==> config.mk <==
export PLATFORM = ihp-sg13g2
export DESIGN_NAME = pkg_dual_port_ram
export DESIGN_NICKNAME = d
export VERILOG_FILES = /design/src/rtl/pkg_dual_port_ram.sv
export SDC_FILE = /design/constraint.sdc
export NUM_CORES = 2
export LEC_CHECK = 0
export ABC_AREA = 1
export ABC_CLOCK_PERIOD_IN_PS = 1400
export BUFFER_PORTS_ARGS = -buffer_cell sg13g2_buf_1
export CORE_MARGIN = 25
export CORE_UTILIZATION = 37
export CTS_CLUSTER_DIAMETER = 100
export DETAILED_ROUTE_END_ITERATION = 6
export GPL_ROUTABILITY_DRIVEN = 0
export PLACE_DENSITY = 0.52
export SLEW_MARGIN = 20
export SYNTH_ARGS = -nofsm -noshare
export SYNTH_HDL_FRONTEND = slang
export SYNTH_SLANG_ARGS = --single-unit
==> constraint.sdc <==
create_clock -name clk -period 1.4 [get_ports clk]
set_input_delay 0 -clock clk [delete_from_list [all_inputs] [get_ports clk]]
set_output_delay 0 -clock clk [all_outputs]
set_load 0.03 [all_outputs]
==> src/rtl/pkg_dual_port_ram.sv <==
// pkg_dual_port_ram: one write port, one read port, write-first bypass, zero-fill after reset.
// Define PKG_DUAL_PORT_RAM_OUTREG_EN to add an output register stage, making read latency 2.
module pkg_dual_port_ram #(
   parameter int unsigned DATA_WIDTH     = 8,
   parameter int unsigned ADDR_WIDTH     = 8,
   parameter bit          CLEAR_ON_RESET = 1'b1
) (
   input  logic                  clk,
   input  logic                  rst_n,
   output logic                  init_done,
   input  logic                  wr_req,
   input  logic [ADDR_WIDTH-1:0] wr_addr,
   input  logic [DATA_WIDTH-1:0] wr_data,
   input  logic                  rd_req,
   input  logic [ADDR_WIDTH-1:0] rd_addr,
   output logic                  rd_valid,
   output logic [DATA_WIDTH-1:0] rd_data
);
   typedef enum logic {CLEAR, READY} state_t;
   localparam state_t RST_STATE = CLEAR_ON_RESET ? CLEAR : READY;

   state_t                state_q, state_d;
   logic [ADDR_WIDTH-1:0] clr_cnt_q, clr_cnt_d;
   logic                  init_done_q;
   logic                  rd_valid_q, rd_valid_d;
   logic [DATA_WIDTH-1:0] rd_data_q, rd_data_d;
   logic [DATA_WIDTH-1:0] mem [2**ADDR_WIDTH];
   logic                  we;
   logic [ADDR_WIDTH-1:0] wa;
   logic [DATA_WIDTH-1:0] wd;

   // Zero-fill owns the write port while clearing; in READY the user port drives it and reads are served.
   always_comb begin
      state_d    = state_q;
      clr_cnt_d  = clr_cnt_q;
      rd_valid_d = 1'b0;
      rd_data_d  = rd_data_q;
      we         = 1'b0;
      wa         = wr_addr;
      wd         = wr_data;
      if (state_q == CLEAR) begin
         we        = 1'b1;
         wa        = clr_cnt_q;
         wd        = '0;
         clr_cnt_d = clr_cnt_q + 1'b1;
         if (clr_cnt_q == '1) state_d = READY;
      end else begin
         we         = wr_req;
         rd_valid_d = rd_req;
         if (rd_req) rd_data_d = (wr_req && wr_addr == rd_addr) ? wr_data : mem[rd_addr];
      end
   end

   // State, clear counter and first read stage; init_done tracks the state being entered.
   always_ff @(posedge clk) begin
      if (!rst_n) begin
         state_q     <= RST_STATE;
         clr_cnt_q   <= '0;
         init_done_q <= 1'b0;
         rd_valid_q  <= 1'b0;
         rd_data_q   <= '0;
      end else begin
         state_q     <= state_d;
         clr_cnt_q   <= clr_cnt_d;
         init_done_q <= (state_d == READY);
         rd_valid_q  <= rd_valid_d;
         rd_data_q   <= rd_data_d;
      end
   end

   // Array write; reset never touches the contents.
   always_ff @(posedge clk) begin
      if (rst_n && we) mem[wa] <= wd;
   end

   assign init_done = init_done_q;

`ifdef PKG_DUAL_PORT_RAM_OUTREG_EN
   logic                  out_valid_q;
   logic [DATA_WIDTH-1:0] out_data_q;

   // Extra output stage; valid and data move together, bypass data included.
   always_ff @(posedge clk) begin
      if (!rst_n) begin
         out_valid_q <= 1'b0;
         out_data_q  <= '0;
      end else begin
         out_valid_q <= rd_valid_q;
         out_data_q  <= rd_data_q;
      end
   end

   assign rd_valid = out_valid_q;
   assign rd_data  = out_data_q;
`else
   assign rd_valid = rd_valid_q;
   assign rd_data  = rd_data_q;
`endif
endmodule

==> impl_metrics.csv <==
group,metric,value,unit
status,run_status,"complete, but fails checks",
status,violations,"negative setup slack",
synthesis,yosys_most_used_dff,"dfrbpq_1",
power_and_ir_drop,internal_power,120.3,mW
hold_path,hold_class,"input pin to register",
finish,post-route-util,0.4689,
finish,drive_above_1_share,0.1684,
sta,period_minus_slack,1.912,ns
setup_path,critPathLaunch,"rd_addr[2]",
sta,final.setup.tns,-501.57,ns
global_routing,global_route.usage.total,0.09504,
floorplanning,die_area,630100,um2
synthesis,synth_common_cells,"nand2_1 (2,744), o21ai_1 (2,363), dfrbpq_1 (2,066)",
power_and_ir_drop,switchingPower,23.43,mW
global_routing,grt_pass1_wl,699700,um
synthesis,yosysUniqueCellTypes,31,
sta,whs,0.1964,ns
placed_design,port_buffers,37,
setup_path,cp.depth,19,
global_routing,grt_overflow,0,
setup_path,cp_common_cell,"nand3_1",
sta,slew_headroom,0.8645,
synthesis,yosys_warnings,1,
synthesis,synth.most_common_cell,"nand2_1",
setup_path,reg2reg_depth,13,
power_and_ir_drop,seqPwrFrac,0.557,
floorplanning,initial_utilization,0.3718,
synthesis,netlist.area_leader.share,0.4945,
sta,rsz0062_at_grt,"yes",
cts,tritoncts,"built",
power_and_ir_drop,ir_drop,32.73,mV
sta,skew,0.01911,ns
cts,numCtsBuffers,333,
sta,setup_viol,2056,
floorplanning,die-width,793.8,um
setup_path,reg2reg_to,"rd_data[3]$_SDFFE_PN0P_",
power_and_ir_drop,p_comb_frac,0.046,
power_and_ir_drop,clkPwrFrac,0.397,
cts,cts_root_buf,"buf_16",
drt,drt_wl_total,483300,um
drt,viasPerCell,5.443,
setup_path,critPathMaxStageDelay,0.31,ns
setup_path,endpoint,"rd_data[3]$_SDFFE_PN0P_",
sta,final_hold_viol_count,0,
setup_path,crit_type,"input pin to register",
synthesis,synth-seq-cells,2066,
power_and_ir_drop,sw_frac_of_total,0.1629,
synthesis,syn_area,204700,um2
setup_path,cpLargestDelayFamily,"simple AND/OR/NAND/NOR gates",
setup_path,slowest_stage,"nand3_1",
setup_path,worstPathCellList,"buf_1 -> buf_16 -> inv_4 -> buf_8 -> buf_16 -> buf_8 -> nor2_1 -> nor3_1 -> nand2b_1 -> nand3_1 -> buf_4 -> nand3_1 -> nand3_1 -> buf_4 -> nand3_1 -> nand3_1 -> nand3_1 -> nand2_2 -> a21oi_2",
drt,vias,92143,
placed_design,place_ws,-1.732,ns
cts,clock_sinks,2066,
synthesis,syn_avg_cell_area,16.69,um2
drt,drc,0,
finish,area_delta_synth_final,26.11,%
floorplanning,io_pins,38,
power_and_ir_drop,total_power,143.8,mW
cts,cts.path.max_buffers,4,
cts,cts-htree-levels,6,
sta,worstMarginPinSlew,0.3397,ns
finish,fillers,32406,
global_routing,grt_pass1_vias,92982,
sta,fmax,523.1,MHz
floorplanning,coreArea,550500,um2
sta,drv_fanout,0,
sta,fin_crit_sh,1.366,
placed_design,dp_hpwl,374200,um
floorplanning,fp.dieH,793.8,um
synthesis,synth_area_leader_cell,"dfrbpq_1",
global_routing,antenna_found_initial,8,
finish,final_nets,16923,
cts,cts.clk_slew.worst_paths,0.03,ns
floorplanning,n_tap_cell,0,
setup_path,arrival,2.23,ns
drt,dr.pass1.iters,7,
global_routing,grt_start_max_net_pins,9,
synthesis,synthCells,12261,
setup_path,r2r_start,"mem[250][3]$_DFFE_PP_",
setup_path,setup.worst_path.end_class,"register",
setup_path,rrSetupSlack,-0.51,ns
sta,finalMaxSlewViolations,0,
synthesis,ys_top_cells_by_area,"dfrbpq_1 (49%), o21ai_1 (10%), nand2_1 (9.7%), buf_8 (6.6%), nand3_1 (5.5%)",
setup_path,cp-start-kind,"input pin",
synthesis,ys_seq_area_frac,0.4945,
drt,ant_nets,0,
flow_run,max_cap_viol_count,0,
cts,clkLatencyLatePin,0.45,ns
setup_path,path_max_fanout,8,
power_and_ir_drop,power.leakage,20030,nW
power_and_ir_drop,p_per_area,557.0,nW/um2
drt,detail_route.wl_per_cell,28.55,um
floorplanning,rows,196,
setup_path,required,1.72,ns
drt,drt-initial-drc-count,4739,
sta,setup_ws,-0.5118,ns
setup_path,worst-path-buf-inv,8,
[cell type report]
| type | count | area, um2 | share of cell area |
|---|---|---|---|
| Sequential cell | 2066 | 101200 | 0.3921 |
| Clock buffer | 363 | 16440 | 0.06370 |
| Tie cell | 2066 | 14990 | 0.05809 |
| Inverter | 485 | 2752 | 0.01066 |
| Antenna cell | 3 | 16.33 | 0.00006326 |
| Timing Repair Buffer | 3537 | 49700 | 0.1925 |
| Clock inverter | 2 | 18.14 | 0.00007029 |
| Multi-Input combinational cell | 8406 | 72980 | 0.2827 |
[power by group through the flow]
stage          logic, mW  clock network (mW)  registers, mW
6_report            6.55                57.1           80.1
5_1_grt             7.22                59.7           80.1
4_1_cts             6.38                57.5           80.1
3_5_place_dp        6.26                   0           80.8
3_3_place_gp        6.25                   0           80.8
2_1_floorplan       4.20                   0           80.7
[worst min-delay path by stage]
stage | endpoint | from | cells after the start | slack, ns
after floorplan | rd_valid | rd_valid$_SDFF_PN0_ | 0 | 0.21
after detailed placement | mem[13][0]$_DFFE_PP_ | mem[13][0]$_DFFE_PP_ | 2 | 0.28
after CTS | rd_data[6]$_SDFFE_PN0P_ | rd_addr[7] | 7 | 0.02
after global placement | mem[219][7]$_DFFE_PP_ | mem[219][7]$_DFFE_PP_ | 2 | 0.27
after global routing | rd_data[7]$_SDFFE_PN0P_ | rd_addr[7] | 6 | 0.06
final | rd_data[7]$_SDFFE_PN0P_ | rd_addr[7] | 6 | 0.20
[placed cells by master, fill, tap and decap left out, drive strengths merged]
cell type	instances
o21ai	2363
inv	487
xnor2	3
nand2	3050
nor4	1
a21o	1
nand3b	207
nand3	1234
tiehi	2066
a22oi	1
dfrbpq	2066
a221oi	1
a21oi	419
nand4	3
buf	3889
antennanp	3
nor2b	10
and2	1
dlygate4sd3	11
nor2	381
nor3	91
nand2b	640
[registers in the layout, indices dropped and copies added, names as in the netlist]
signal / count
rd_valid: 1
init_done: 1
clr_cnt_q: 8
rd_data: 8
mem: 2048
[per-layer routing]
metal,track usage,vias to the layer above,wire length (um),share of wire
Metal5,0.0001164,-,267,0.00055
Metal1,-,49174,-,-
Metal4,0.001709,22,12270,0.025
Metal3,0.1617,1400,220200,0.46
Metal2,0.2217,41547,250500,0.52
[tightest hold or removal path, cell delays in order]
cell	delay (ns)
buf_1	0.18
nand3_1	0.16
nand3_1	0.08
nand3_1	0.06
nand2_2	0.05
a21oi_2	0.05
[logic make-up after synthesis]
logic type,after synthesis,synth area share
xor gates and xnor gates,3,0.0002127
DFF,2066,0.4945
buffers and inverters,1788,0.1532
AOI/OAI and AO/OA,2785,0.1238
and+or+nand+nor,5618,0.2283
other,1,0.00003546
[timing repair]
item / in CTS / in global routing
hold buffers: 11 / 0
hold endpoints to repair: 263 / 0
endpoints found under the setup margin: 2057 / 2056
gates resized for setup: 354 / 263
setup buffers: 123 / 122
pin swaps: 158 / 170
[through the flow]
stage               instance area, um2  std cells
floorplan                       220900      14326
global placement                233800      16322
detailed placement              233900      16333
CTS                             254700      16820
global route                    258100      16928
finish                          258100      16928
Power figures use the tool's default switching activity.
